`config.mk`:
```
export PLATFORM = ihp-sg13g2
export DESIGN_NAME = instr_fetch
export DESIGN_NICKNAME = d
export VERILOG_FILES = /design/src/rtl/instr_fetch.sv
export SDC_FILE = /design/constraint.sdc
export NUM_CORES = 1
export LEC_CHECK = 0
export ABC_CLOCK_PERIOD_IN_PS = 2100
export BUFFER_PORTS_ARGS = -buffer_cell sg13g2_buf_4
export CAP_MARGIN = 30
export CORE_MARGIN = 30
export CORE_UTILIZATION = 49
export CTS_CLUSTER_DIAMETER = 120
export DETAILED_ROUTE_END_ITERATION = 7
export HOLD_SLACK_MARGIN = 0.05
export PLACE_DENSITY = 0.81
export RECOVER_POWER = 25
export SLEW_MARGIN = 5
export SYNTH_ARGS = -nofsm -noshare
export SYNTH_HDL_FRONTEND = slang
export SYNTH_SLANG_ARGS = --single-unit
export TNS_END_PERCENT = 50
```
`constraint.sdc`:
```
create_clock -name clk -period 2.1 [get_ports clk]
set_clock_uncertainty 0.2 [all_clocks]
set_input_delay 0.105 -clock clk [delete_from_list [all_inputs] [get_ports clk]]
set_output_delay 0.105 -clock clk [all_outputs]
set_load 0.005 [all_outputs]
```
`src/rtl/instr_fetch.sv`:
```
`default_nettype none
// ============================================================================
// Module      : instr_fetch
// Description : Fetch stage and IF/ID pipeline register. Holds the PC, issues
//               word fetches over a req/ready handshake, latches the returned
//               instruction and presents its decoded fields to the next stage.
//               Handles downstream stall and branch/jump redirect.
//               Optional performance counters are built when the macro
//               IFETCH_PERF_CNT_EN is defined; otherwise both counter ports
//               read as zero and no counter flops exist.
// Revision    : 1.0 - initial release
// ============================================================================
module instr_fetch #(
    parameter logic [31:0] RESET_PC = 32'h0000_0000
) (
    input  logic        clk,
    input  logic        reset,
    output logic        imem_req,
    output logic [31:0] imem_addr,
    input  logic        imem_ready,
    input  logic [31:0] imem_rdata,
    input  logic        stall,
    input  logic        redirect,
    input  logic [31:0] redirect_pc,
    output logic        id_valid,
    output logic [31:0] id_instr,
    output logic [5:0]  id_opcode,
    output logic [5:0]  id_funct,
    output logic [4:0]  id_rs,
    output logic [4:0]  id_rt,
    output logic [4:0]  id_rd,
    output logic [15:0] id_imm,
    output logic [31:0] id_pc4,
    output logic        addr_err,
    output logic [31:0] fetch_count,
    output logic [31:0] stall_count
);

    localparam logic [1:0] S_BOOT  = 2'd0;
    localparam logic [1:0] S_FETCH = 2'd1;
    localparam logic [1:0] S_HOLD  = 2'd2;

    localparam logic [31:0] c_pc_step = 32'd4;

    logic [1:0]  r_state;
    logic [1:0]  w_next_state;
    logic        w_req;
    logic        w_accept;
    logic [31:0] w_pc_plus4;

    logic [31:0] r_pc;
    logic        r_id_valid;
    logic [31:0] r_id_instr;
    logic [31:0] r_id_pc4;
    logic        r_addr_err;

    assign w_pc_plus4 = r_pc + c_pc_step;
    // A fetch completes only when the request is handshaked and not squashed
    // by a simultaneous redirect.
    assign w_accept   = w_req && imem_ready && !redirect;

    // State register.
    always_ff @(posedge clk) begin
        if (reset) begin
            r_state <= S_BOOT;
        end else begin
            r_state <= w_next_state;
        end
    end

    // Next-state logic; redirect always returns to fetching.
    always_comb begin
        w_next_state = r_state;
        if (redirect) begin
            w_next_state = S_FETCH;
        end else begin
            case (r_state)
                S_BOOT:  w_next_state = S_FETCH;
                S_FETCH: if (stall && r_id_valid) w_next_state = S_HOLD;
                S_HOLD:  if (!stall) w_next_state = S_FETCH;
                default: w_next_state = S_BOOT;
            endcase
        end
    end

    // Request output; a stall only blocks fetching when IF/ID holds a real
    // instruction, so a bubble is always refilled.
    always_comb begin
        w_req = 1'b0;
        if (r_state == S_FETCH) begin
            w_req = !(stall && r_id_valid);
        end
    end

    // PC and IF/ID register update.
    always_ff @(posedge clk) begin
        if (reset) begin
            r_pc       <= RESET_PC;
            r_id_valid <= 1'b0;
            r_id_instr <= 32'h0;
            r_id_pc4   <= 32'h0;
            r_addr_err <= 1'b0;
        end else begin
            r_addr_err <= 1'b0;
            if (redirect) begin
                r_pc       <= {redirect_pc[31:2], 2'b00};
                r_id_valid <= 1'b0;
                r_id_instr <= 32'h0;
                r_id_pc4   <= 32'h0;
                r_addr_err <= |redirect_pc[1:0];
            end else if (w_accept) begin
                r_pc       <= w_pc_plus4;
                r_id_valid <= 1'b1;
                r_id_instr <= imem_rdata;
                r_id_pc4   <= w_pc_plus4;
            end else if ((w_req) || (r_state == S_HOLD && !stall)) begin
                // Wait state, or leaving HOLD: downstream consumes the held
                // instruction this cycle and nothing new arrived, so a bubble
                // is inserted to avoid presenting it twice.
                r_id_valid <= 1'b0;
                r_id_instr <= 32'h0;
                r_id_pc4   <= 32'h0;
            end
        end
    end

`ifdef IFETCH_PERF_CNT_EN
    logic        w_stalled;
    logic [31:0] r_fetch_count;
    logic [31:0] r_stall_count;

    assign w_stalled = (r_state == S_HOLD) ||
                       ((r_state == S_FETCH) && stall && r_id_valid);

    // Accepted-fetch and stalled-cycle counters, free-running modulo 2^32.
    always_ff @(posedge clk) begin
        if (reset) begin
            r_fetch_count <= 32'h0;
            r_stall_count <= 32'h0;
        end else begin
            if (w_accept) begin
                r_fetch_count <= r_fetch_count + 32'd1;
            end
            if (w_stalled) begin
                r_stall_count <= r_stall_count + 32'd1;
            end
        end
    end

    assign fetch_count = r_fetch_count;
    assign stall_count = r_stall_count;
`else
    assign fetch_count = 32'h0;
    assign stall_count = 32'h0;
`endif

    assign imem_req  = w_req;
    assign imem_addr = r_pc;
    assign id_valid  = r_id_valid;
    assign id_instr  = r_id_instr;
    assign id_opcode = r_id_instr[31:26];
    assign id_rs     = r_id_instr[25:21];
    assign id_rt     = r_id_instr[20:16];
    assign id_rd     = r_id_instr[15:11];
    assign id_imm    = r_id_instr[15:0];
    assign id_funct  = r_id_instr[5:0];
    assign id_pc4    = r_id_pc4;
    assign addr_err  = r_addr_err;

endmodule
`default_nettype wire

```
* After elaboration in Yosys (flattened, before gate mapping)
Cells that the tools add are included.
** Storage, ports and cells
- Register bits :: 100
- Bits of input ports :: 69
- Output and inout port bits :: 206
- Word-level logic and storage cells :: 44
** Cells by class
- Add/subtract/negate cells :: 1
- Equal/unequal tests :: 6
- Mux-type cells :: 12
- Bitwise operators :: 1
- Reduce and logical (&&, ||, !) cells :: 16
** Operators by type and width (number)
- two-way mux 32 bit :: 5
- adder 32 x 3 -> 32 bit, second input constant :: 1
- one-hot mux 2 bit (3 select lines) :: 1
- OR reduction 2 bit :: 3
- logical AND 1 bit :: 4
- two-way mux 1 bit :: 4
- two-way mux 2 bit :: 2
- AND reduction 2 bit :: 2
- nonzero test 2 bit :: 2
- logical NOT 1 bit :: 3
- != test 3 x 2 -> 1 bit, second input constant :: 1
- != test 3 bit, second input constant :: 1
- equality test 2 x 1 -> 1 bit, second input constant :: 1
- equality test 2 bit, second input constant :: 1
- logical NOT 2 bit :: 1
- != test 2 x 1 -> 1 bit, second input constant :: 1
- != test 2 bit, second input constant :: 1
- logical OR 1 bit :: 1
- inverter 1 bit :: 1

* Logic depth before layout (Yosys ltp)
Gate-level depths: netlist of run 1.
- Depth after elaboration :: 7
- Depth in mapped cells :: 8
- Depth with buffers taken out :: 5

* Least setup slack after synthesis of run 1
No wires, ideal clock.
- Kind :: register -> register
- From :: reg r_pc[3] (netlist: imem_addr[3])
- To :: reg r_id_pc4[31] (netlist: id_pc4[31])
- Library setup time :: 0.128 ns
- Arrival :: 1.191 ns
- Data required time :: 1.772 ns
- Slack :: 0.581 ns
- Stages on the path, launching flop included :: 9
- Path buffers :: 3
- Period minus slack after synthesis :: 1.519 ns
- Path through :: dfrbpq_1 > and4_1 > buf_2 > and4_1 > buf_2 > buf_2 > nand4_1 > xor2_1 > o21ai_1
** Between the ends
- Cells in the longest elaborated chain, start to end :: 2
** RTL lines
- from (decl) :: line 51 : logic [31:0] r_pc;
- from (signal assigned) :: line 106 : r_pc <= {redirect_pc[31:2], 2'b00};
- from (signal assigned) :: line 112 : r_pc <= w_pc_plus4;
- adder 32 x 3 -> 32 bit :: line 57 : assign w_pc_plus4 = r_pc + c_pc_step;
- two-way mux 32 bit :: line 111 : end else if (w_accept) begin
- to (signal assigned) :: line 115 : r_id_pc4 <= w_pc_plus4;
- to (decl) :: line 54 : logic [31:0] r_id_pc4;
Every way passes these cells.
A chain may end at the register's enable or synchronous reset.

* Final worst setup path of run 1
- From :: reg r_pc[14] (netlist: imem_addr[14])
- To :: reg r_pc[25] (netlist: imem_addr[25])
** Between the ends
- Cells in the longest elaborated chain, start to end :: 3
** RTL lines
- adder 32 x 3 -> 32 bit :: line 57
- two-way mux 32 bit :: line 111
- two-way mux 32 bit :: line 105 : if (redirect) begin
Every way passes these cells. The select of a mux whose other input is x is not followed.

==> results of run 1 <==
## synthesized netlist by cell type, drive strengths merged (3+ instances only)
library cell / instances
nor4: 14
xor2: 25
and3: 5
a21oi: 30
inv: 12
and4: 4
nor2: 47
nand2: 40
a21o: 3
or2: 4
buf: 164
and2: 13
nor2b: 3
nor3: 11
xnor2: 29
dfrbpq: 96
nand4: 18
a22oi: 42
o21ai: 47
nand3: 17
## layout make-up
type                    instances  area [um2]
flip-flops and latches         96        4700
fillers                       833        4650
repair buffers                343        4620
multi-input cells             358        3630
tie cells                     164        1190
clock buffers                  17         749
inverters                      12        65.3
## routing by layer
metal,part of all wire (%),vias to the layer above,wire length [um],GRT usage [%]
Metal5,0,-,0,0
Metal4,3.2,0,972,0.189
Metal3,37,152,11300,13.0
Metal2,60,2419,18400,28.3
Metal1,-,2660,-,-
## stage by stage
stage          cell area [um2]  total power [mW]  utilization, %  cells
6_report                 15000              4.70            76.3    990
5_1_grt                  15000              4.83            76.3    990
4_1_cts                  15000              4.71            76.6    986
3_5_place_dp             13000              2.94            66.1    889
3_3_place_gp             13000              2.93            66.1    889
2_1_floorplan            10900              2.77               -    794
## worst paths after layout
| path | from | to | slack, ps | depth (start not counted) |
|---|---|---|---|---|
| worst min register to register | id_pc4[21] | id_pc4[21] | 80 | 2 |
| worst min-delay path | id_pc4[21] | id_pc4[21] | 80 | 2 |
| worst max register to register | imem_addr[14] | imem_addr[25] | 80 | 7 |
| worst max-delay path | imem_addr[14] | imem_addr[25] | 80 | 7 |
## critical path, stage by stage (launching register included)
cell and delay (ps):
dfrbpq_1 250, nand4_1 220, or4_2 280, buf_2 140
nor4_1 210, xnor2_1 140, o21ai_1 80, dlygate4sd3_1 390
## layout by cell type (no fill, tap or decap), drive strengths merged, types with 4 or more instances in the layout
cell	instances
buf	235
dfrbpq	96
tiehi	96
dlygate4sd3	80
tielo	68
nor2	47
o21ai	47
dlygate4sd2	45
a22oi	42
nand2	40
a21oi	30
xnor2	29
xor2	25
nand4	18
nand3	17
nor4	14
and2	13
inv	12
nor3	11
and3	5
or2	4
and4	4
## flip-flops by register name, indices dropped and copies added (netlist names)
name / count
id_instr: 32
id_pc4: 30
imem_addr: 30
r_state: 2
addr_err: 1
id_valid: 1
## logic make-up (layout without fill, tap and decap cells)
logic type                after synthesis  after routing  synth area share [%]
other                                   2            164                 0.150
buffers and inverters                 176            372                  13.8
AOI/OAI and AO/OA                     124            124                  12.7
muxes                                   1              1                 0.188
and+or+nand+nor                       179            179                  16.5
DFF                                    96             96                  48.6
xor gates and xnor gates               54             54                  8.10
## power by group through the flow
stage | clock network, mW | logic (mW) | registers (mW)
after floorplan | 0 | 0.182 | 2.59
after global placement | 0 | 0.329 | 2.60
after detailed placement | 0 | 0.335 | 2.60
after CTS | 1.69 | 0.433 | 2.58
after global routing | 1.76 | 0.492 | 2.58
final | 1.67 | 0.450 | 2.58
## timing repair
| item | in CTS | in global routing |
|---|---|---|
| hold buffers | 80 | 0 |
| setup endpoints to repair | 0 | 1 |
| endpoints found under the hold margin | 66 | 0 |
| setup buffers | 0 | 4 |
| resized for setup | 0 | 2 |
==> results_dict.tcl, run 1 <==
set metrics [dict create \
    htreeDepth 4 \
    yosys_warnings 1 \
    die_x_um 201 \
    dr_total_vias 5231 \
    setup_viol 0 \
    synth_cell_types 34 \
    cts_sinks 96 \
    path_class "flip-flop to flip-flop" \
    critical_path.max_fanout 8 \
    dp_slack_ps 294 \
    cts_tree "done" \
    dp_hpwl_um 23800 \
    yosysTopAreaCell "dfrbpq_1" \
    seqPwrFrac_pct 54.9 \
    drc 0 \
    relSlewSlack_pct 82.2 \
    well_tap_count 0 \
    hold_slack_ps 78.0 \
    totalNegativeSetupSlack_ps 0 \
    final_min_period_over_clock_period_pct 96.3 \
    port_buffers 206 \
    path_clk_slew_ps 30 \
    netlist.area_leader.share_pct 48.6 \
    synth_area_um2 9680 \
    clk_latency_ps 300 \
    start_kind "flip-flop" \
    violations "max-fanout violations" \
    core.rowCount 37 \
    antenna_left 0 \
    cp-end-kind "flip-flop" \
    irDropWorstVdd_mv 4.04 \
    wl_per_cell_um 30.9 \
    max_freq_ghz 0.495 \
    hold_class "flip-flop to flip-flop" \
    internal_power_mw 3.92 \
    diodes 0 \
    power_density_nw_per_um2 314 \
    ys_ff_latch 96 \
    initial_core_util_pct 49.4 \
    cts_buffer_depth 2 \
    avgSynthCellArea_um2 15.3 \
    slew_viol_final 0 \
    grtUsageTotal_pct 9.93 \
    period_needed_ps 2020 \
    comb_power_share_pct 9.6 \
    grt_pass1_vias 5297 \
    grt_pass1_wl_um 43200 \
    drtIter0Drc 333 \
    p_leak_nw 415 \
    areaGrowthSynthToFinish_pct 54.6 \
    dieArea_um2 40200 \
    clock-root-buffer "buf_8" \
    p_clk_share_pct 35.5 \
    via_per_inst 5.28 \
    status "complete, but fails checks" \
    fanout_violations 1 \
    routabilityCongestion 0.562 \
    cap_viol_max_count 0 \
    dr.pass1.iters 4 \
    syn_inst 632 \
    worstMarginPinSlew_ps 446 \
    cts_buffers 17 \
    core-area_um2 19600 \
    synth_area_leaders "dfrbpq_1, buf_1, a22oi_1" \
    die_y_um 201 \
    antenna_found_initial 0 \
    ys_seq_area_share_pct 48.6 \
    final-hold-violation-count 0 \
    io_pins 275 \
    gr-total-overflow 0 \
    nets 1061 \
    cp_data_arrival_time_ps 1990 \
    setup_slack_ps 78.1 \
    power_switching_mw 0.780 \
    grt_max_degree 17 \
    swShare_pct 16.6 \
    worstPathRequired_ps 2070 \
    ys.flop_type "dfrbpq_1" \
    wl_um 30600 \
    drive_above_1_share_pct 17.6 \
]
(Power assumes the default switching activity.)
==> run 2: changes to the inputs <==
==> config.mk (replaced) <==
export PLATFORM = ihp-sg13g2
export DESIGN_NAME = instr_fetch
export DESIGN_NICKNAME = d
export VERILOG_FILES = /design/src/rtl/instr_fetch.sv
export SDC_FILE = /design/constraint.sdc
export NUM_CORES = 1
export LEC_CHECK = 0
export ABC_CLOCK_PERIOD_IN_PS = 1830
export BUFFER_PORTS_ARGS = -buffer_cell sg13g2_buf_4
export CAP_MARGIN = 30
export CORE_MARGIN = 30
export CORE_UTILIZATION = 44
export CTS_CLUSTER_DIAMETER = 120
export DETAILED_ROUTE_END_ITERATION = 7
export HOLD_SLACK_MARGIN = 0.05
export PLACE_DENSITY = 0.76
export RECOVER_POWER = 25
export SYNTH_ARGS = -nofsm -noshare
export SYNTH_HDL_FRONTEND = slang
export SYNTH_SLANG_ARGS = --single-unit
export TNS_END_PERCENT = 50
==> constraint.sdc (replaced) <==
create_clock -name clk -period 1.83 [get_ports clk]
set_clock_uncertainty 0.2 [all_clocks]
set_input_delay 0.0915 -clock clk [delete_from_list [all_inputs] [get_ports clk]]
set_output_delay 0.0915 -clock clk [all_outputs]
set_load 0.005 [all_outputs]
==> run 2 against run 1 <==
Against the previous run: setup slack got worse by 17 ps; core utilization fell by 7.2 points; sequential cell count did not move; final area rose by 0.70%; largest power group unchanged; die area rose by 7.9%; non-clock buffer count rose by 6; sequential power rose by 15%; wire length fell by 3.9%; total power rose by 15%; first-iteration DRC count rose by 32%; the run still ends with max-fanout violations unresolved; clock power rose by 15%; hold slack got worse by 1.9 ps.
==> results_dict.tcl, run 2 (same netlist as run 1, synthesis figures left out) <==
set metrics [dict create \
    status "complete, but fails checks" \
    violations "max-fanout violations" \
    cts_buffers 17 \
    setup_slack_ps 61.6 \
    mostFrequentLayoutCell "buf_4" \
    critical_path.max_fanout 6 \
    period_needed_ps 1770 \
    dp_hpwl_um 23700 \
    power_density_nw_per_um2 359 \
    metal4_usage_pct 0.320 \
    core.rowCount 39 \
    metal3_usage_pct 12.8 \
    nets 1067 \
    fanout_violations 1 \
    antenna_found_initial 0 \
    areaGrowthSynthToFinish_pct 55.7 \
    dp_slack_ps 98.2 \
    wl_per_cell_um 29.6 \
    clk_latency_ps 300 \
    core-area_um2 21800 \
    die_y_um 208 \
    gr-total-overflow 0 \
    timing.rr.start "imem_addr[5]" \
    slew_viol_final 0 \
    p_leak_nw 542 \
    antenna_left 0 \
    grtUsageTotal_pct 8.92 \
    initial_core_util_pct 44.4 \
    max_freq_ghz 0.565 \
    largest_reg_flops 32 \
    setup_viol 0 \
    metal2_usage_pct 23.9 \
    cts_tree "done" \
    drc 0 \
    diodes 0 \
    totalNegativeSetupSlack_ps 0 \
    start_kind "input port" \
    htreeDepth 4 \
    cts_buffer_depth 2 \
    drive_above_1_share_pct 18.9 \
    via_per_inst 5.15 \
    io_pins 275 \
    path_buf_inv 3 \
    hold_class "flip-flop to flip-flop" \
    slowest_delay_ps 380 \
    worst_path_most_repeated_cell "dlygate4sd3_1" \
    hold_slack_ps 76.1 \
    dr_total_vias 5125 \
    routabilityCongestion 0.573 \
    wl_um 29400 \
    final-hold-violation-count 0 \
    dr.pass1.iters 4 \
    drtIter0Drc 438 \
    cts_sinks 96 \
    path_class "input port to flip-flop" \
    die_x_um 208 \
    startpoint "stall" \
    cap_viol_max_count 0 \
    placed_cell_area_um2 13000 \
    r2r_slack_ps 100 \
    relSlewSlack_pct 89.7 \
    crit_chain "dlygate4sd3_1, buf_4, a21oi_2, nand3_1, or3_1, a21o_1, a21oi_1, dlygate4sd3_1" \
    grt_pass1_vias 5296 \
    fill_cells 1040 \
    grt_max_degree 17 \
    well_tap_count 0 \
    dieArea_um2 43400 \
    path_clk_slew_ps 30 \
    min_from "id_pc4[25]" \
    rsz0062_at_grt "yes" \
    busiest_layer "Metal2" \
    irDropWorstVdd_mv 15.0 \
    cp-end-kind "flip-flop" \
    worstPathRequired_ps 1810 \
    crit_slowest_cell "dlygate4sd3_1" \
    worstMarginPinSlew_ps 257 \
    critical-path-top-delay-family "buffers and inverters" \
    final_min_period_over_clock_period_pct 96.6 \
    port_buffers 206 \
    fin_area_um2 15100 \
    grt_pass1_wl_um 41900 \
    clock-root-buffer "buf_8" \
    final_cell_mix "buf_4, tiehi, dfrbpq_1, dlygate4sd3_1, tielo" \
    cp_data_arrival_time_ps 1740 \
]
[run 2: cell types whose count changed in the layout (fill, tap and decap cells not counted), sizes merged]
cell / previous run / this run
dlygate4sd2: 45 / 49
buf: 235 / 237
[run 2: what timing repair did]
action,CTS,global route
endpoints found under the setup margin,0,16
hold buffers,80,0
hold endpoints to repair,68,0
gates resized for setup,0,7
setup buffers,0,4
[run 2: cell type report]
class	instances	area, um2	area share (%)
tie	164	1190	7.90
timing repair buffer	349	4720	31.3
clock buffer	17	749	4.98
sequential	96	4710	31.3
inverter	12	65.3	0.434
multi-input combinational	358	3630	24.1
[run 2: final timing paths]
kind                  end  depth (start not counted)
min reg2reg    id_pc4[25]                          2
max          imem_addr[7]                          8
max reg2reg  imem_addr[7]                          7
min            id_pc4[25]                          2
[run 2: through the flow]
step                      util [%]  cells  total power, mW
after floorplan                  -    794             3.18
after global routing          69.1    996             5.56
final                         69.1    996             5.40
after CTS                     69.2    992             5.41
after global placement        59.7    895             3.37
after detailed placement      59.7    895             3.37
[run 2: worst register-to-register path, stage by stage, from the launching register on]
cell and delay [ps]:
dfrbpq_1 220, and4_2 230, buf_2 120, nand2_1 110, or3_1 160, a21o_1 120
a21oi_1 70, dlygate4sd3_1 380
[run 2: report_power, final]
| group | total [mW] | internal, mW | switching (mW) |
|---|---|---|---|
| clock network | 1.92 | 1.31 | 0.616 |
| logic | 0.518 | 0.287 | 0.231 |
| registers | 2.96 | 2.91 | 0.0492 |
| total | 5.40 | 4.50 | 0.896 |
[run 2: layer usage]
layer	part of all wire [%]	wire, um	vias to the layer above
Metal5	0	0	-
Metal3	40	11600	105
Metal4	2.9	858	0
Metal1	-	-	2674
Metal2	58	16900	2346
==> run 3: changes to the inputs <==
--- a/config.mk
+++ b/config.mk
@@ -5,14 +5,16 @@
 export SDC_FILE = /design/constraint.sdc
 export NUM_CORES = 1
 export LEC_CHECK = 0
+export ABC_AREA = 1
 export ABC_CLOCK_PERIOD_IN_PS = 1830
 export BUFFER_PORTS_ARGS = -buffer_cell sg13g2_buf_4
 export CAP_MARGIN = 30
 export CORE_MARGIN = 30
-export CORE_UTILIZATION = 44
+export CORE_UTILIZATION = 42
 export CTS_CLUSTER_DIAMETER = 120
 export DETAILED_ROUTE_END_ITERATION = 7
 export HOLD_SLACK_MARGIN = 0.05
+export MAX_ROUTING_LAYER = Metal4
 export PLACE_DENSITY = 0.76
 export RECOVER_POWER = 25
 export SYNTH_ARGS = -nofsm -noshare
==> run 3 against run 2 <==
Against the previous run: the flow finishes with violations (max-fanout violations, negative setup slack); global-route usage is 4.0 points higher; wire length is 0.50% lower; final area is 4.4% lower; critical path depth is 8 higher; synthesized area is 12% lower; critical endpoint is now imem_addr[29]; hold slack better by 23 ps; die area is 5.4% lower; core utilization is 3.4 points higher; largest cell class unchanged; total power is 1.5% higher.
==> results_dict.tcl, run 3 <==
set metrics [dict create \
    highest-signal-layer "Metal4" \
    crit_chain "nand3_1, nor3_2, nand4_1, nor3_2, nand4_1, buf_2, nor3_2, nand4_1, nor3_2, nand4_1, nor3_2, buf_2, nand3_1, nand2_1, nand3_1, a21oi_1" \
    ys_seq_area_share_pct 55.1 \
    violations "max-fanout violations, negative setup slack" \
    swShare_pct 16.6 \
    drive_above_1_share_pct 19.6 \
    antenna_left 0 \
    final-hold-violation-count 0 \
    synth.most_common_cell "buf_1" \
    final_min_period_over_clock_period_pct 130 \
    cts_buffer_depth 2 \
    path_clk_slew_ps 30 \
    final_cell_mix "buf_4, buf_1, tiehi, dfrbpq_1, dlygate4sd3_1" \
    wl_metal4_um 956 \
    clk_latency_ps 290 \
    largest_reg_flops 32 \
    syn_inst 557 \
    worst_path_most_repeated_cell "nor3_2" \
    drtIter0Drc 361 \
    irDropWorstVdd_mv 4.02 \
    wl_per_cell_um 29.8 \
    grt_pass1_wl_um 42200 \
    nets 1038 \
    antenna_found_initial 0 \
    yosysTopAreaCell "dfrbpq_1" \
    setup_slack_ps -543 \
    dp_hpwl_um 23000 \
    yosys_warnings 1 \
    worstPathRequired_ps 1790 \
    crit_slowest_cell "dfrbpq_2" \
    synth_cell_types 19 \
    cap_viol_max_count 0 \
    status "complete, but fails checks" \
    dr_wl_metal3_um 11600 \
    totalNegativeSetupSlack_ps -8830 \
    dr.pass1.iters 4 \
    grt_max_degree 17 \
    die_x_um 203 \
    io_pins 275 \
    path_class "flip-flop to flip-flop" \
    core-area_um2 19900 \
    slew_viol_final 0 \
    synth_common_cells "buf_1, dfrbpq_1, a21oi_1, a22oi_1, nand2_1" \
    rsz0062_at_grt "yes" \
    worstMarginPinSlew_ps 291 \
    cp-end-kind "flip-flop" \
    avgSynthCellArea_um2 15.3 \
    relSlewSlack_pct 88.4 \
    cts_buffers 17 \
    synth_area_um2 8540 \
    mostFrequentLayoutCell "buf_4" \
    dr_total_vias 4955 \
    clock-root-buffer "buf_8" \
    diodes 0 \
    grt_pass1_vias 5185 \
    wl_um 29300 \
    power_switching_mw 0.911 \
    routabilityCongestion 0.782 \
    slowest_delay_ps 180 \
    max_freq_ghz 0.421 \
    path_buf_inv 2 \
    internal_power_mw 4.57 \
    well_tap_count 0 \
    die_y_um 203 \
    core.rowCount 37 \
    cp_data_arrival_time_ps 2330 \
    cts_tree "done" \
    netlist.area_leader.share_pct 55.1 \
    port_buffers 206 \
    start_kind "flip-flop" \
    via_per_inst 5.05 \
    fanout_violations 1 \
    ys_ff_latch 96 \
    critical_path.max_fanout 4 \
    setup_viol 24 \
    initial_core_util_pct 43.0 \
    ys.flop_type "dfrbpq_1" \
    grtUsageTotal_pct 12.9 \
    dieArea_um2 41100 \
    p_clk_share_pct 37.3 \
    power_density_nw_per_um2 380 \
    wl_metal2_um 16700 \
    cts_sinks 96 \
    p_leak_nw 470 \
    synth_area_leaders "dfrbpq_1, buf_1, a22oi_1" \
    hold_class "flip-flop to flip-flop" \
    areaGrowthSynthToFinish_pct 68.6 \
    critical-path-top-delay-family "simple AND/OR/NAND/NOR gates" \
    seqPwrFrac_pct 53.5 \
    htreeDepth 4 \
    period_needed_ps 2370 \
    hold_slack_ps 98.7 \
    comb_power_share_pct 9.2 \
    drc 0 \
    gr-total-overflow 0 \
]
## run 3: metal layers
metal / vias up / global-route usage (%)
Metal3: 128 / 13.3
Metal2: 2290 / 25.1
Metal5: - / -
Metal1: 2537 / -
Metal4: 0 / 0.307
## run 3: final cells by class
type	count	area [um2]
multi-input combinational	292	2650
inverter	25	138
timing repair buffer	373	4860
fill	879	5470
sequential	96	4710
clock buffer	32	858
tie	164	1190
## run 3: cells by family after synthesis
logic type             after synthesis  synth area share (%)
flip-flops                          96                  55.1
other                                2                 0.170
buffers and inverters              167                  13.7
AND/OR/NAND/NOR                    157                  15.4
AO/OA/AOI/OAI                      135                  15.6
## run 3: power by group through the flow
stage	logic, mW	registers, mW	clock network (mW)
finish	0.505	2.93	2.05
global route	0.551	2.93	2.16
CTS	0.486	2.93	2.07
detailed placement	0.372	2.96	0
global placement	0.367	2.95	0
floorplan	0.176	2.95	0
## run 3: timing repair
action / CTS / global route
hold buffers: 78 / 0
setup buffers: 18 / 3
endpoints found under the setup margin: 24 / 39
endpoints found under the hold margin: 67 / 0
pin swaps: 2 / 1
resized for setup: 2 / 2
## run 3: worst paths after layout
check                    start            end  slack (ps)  depth (start not counted)
setup / recovery  imem_addr[4]  imem_addr[29]        -540                         16
hold / removal      id_pc4[15]     id_pc4[15]         100                          2
setup reg to reg  imem_addr[4]  imem_addr[29]        -540                         16
hold reg to reg     id_pc4[15]     id_pc4[15]         100                          2
## run 3: metrics by stage
stage / setup slack [ps] / instances / total power, mW / util, % / area, um2
global placement: -491 / 863 / 3.32 / 61.7 / 12300
floorplan: -737 / 719 / 3.13 / - / 9720
finish: -543 / 982 / 5.48 / 72.5 / 14400
CTS: -561 / 991 / 5.49 / 73.1 / 14500
detailed placement: -571 / 863 / 3.33 / 61.7 / 12300
global route: -821 / 982 / 5.64 / 72.5 / 14400
## run 3: worst min-delay path: cells and delay by family (launching register included)
family / cells / cell delay (ps)
AOI/OAI and AO/OA: 1 / 50
DFF: 1 / 170
and+or+nand+nor: 1 / 40
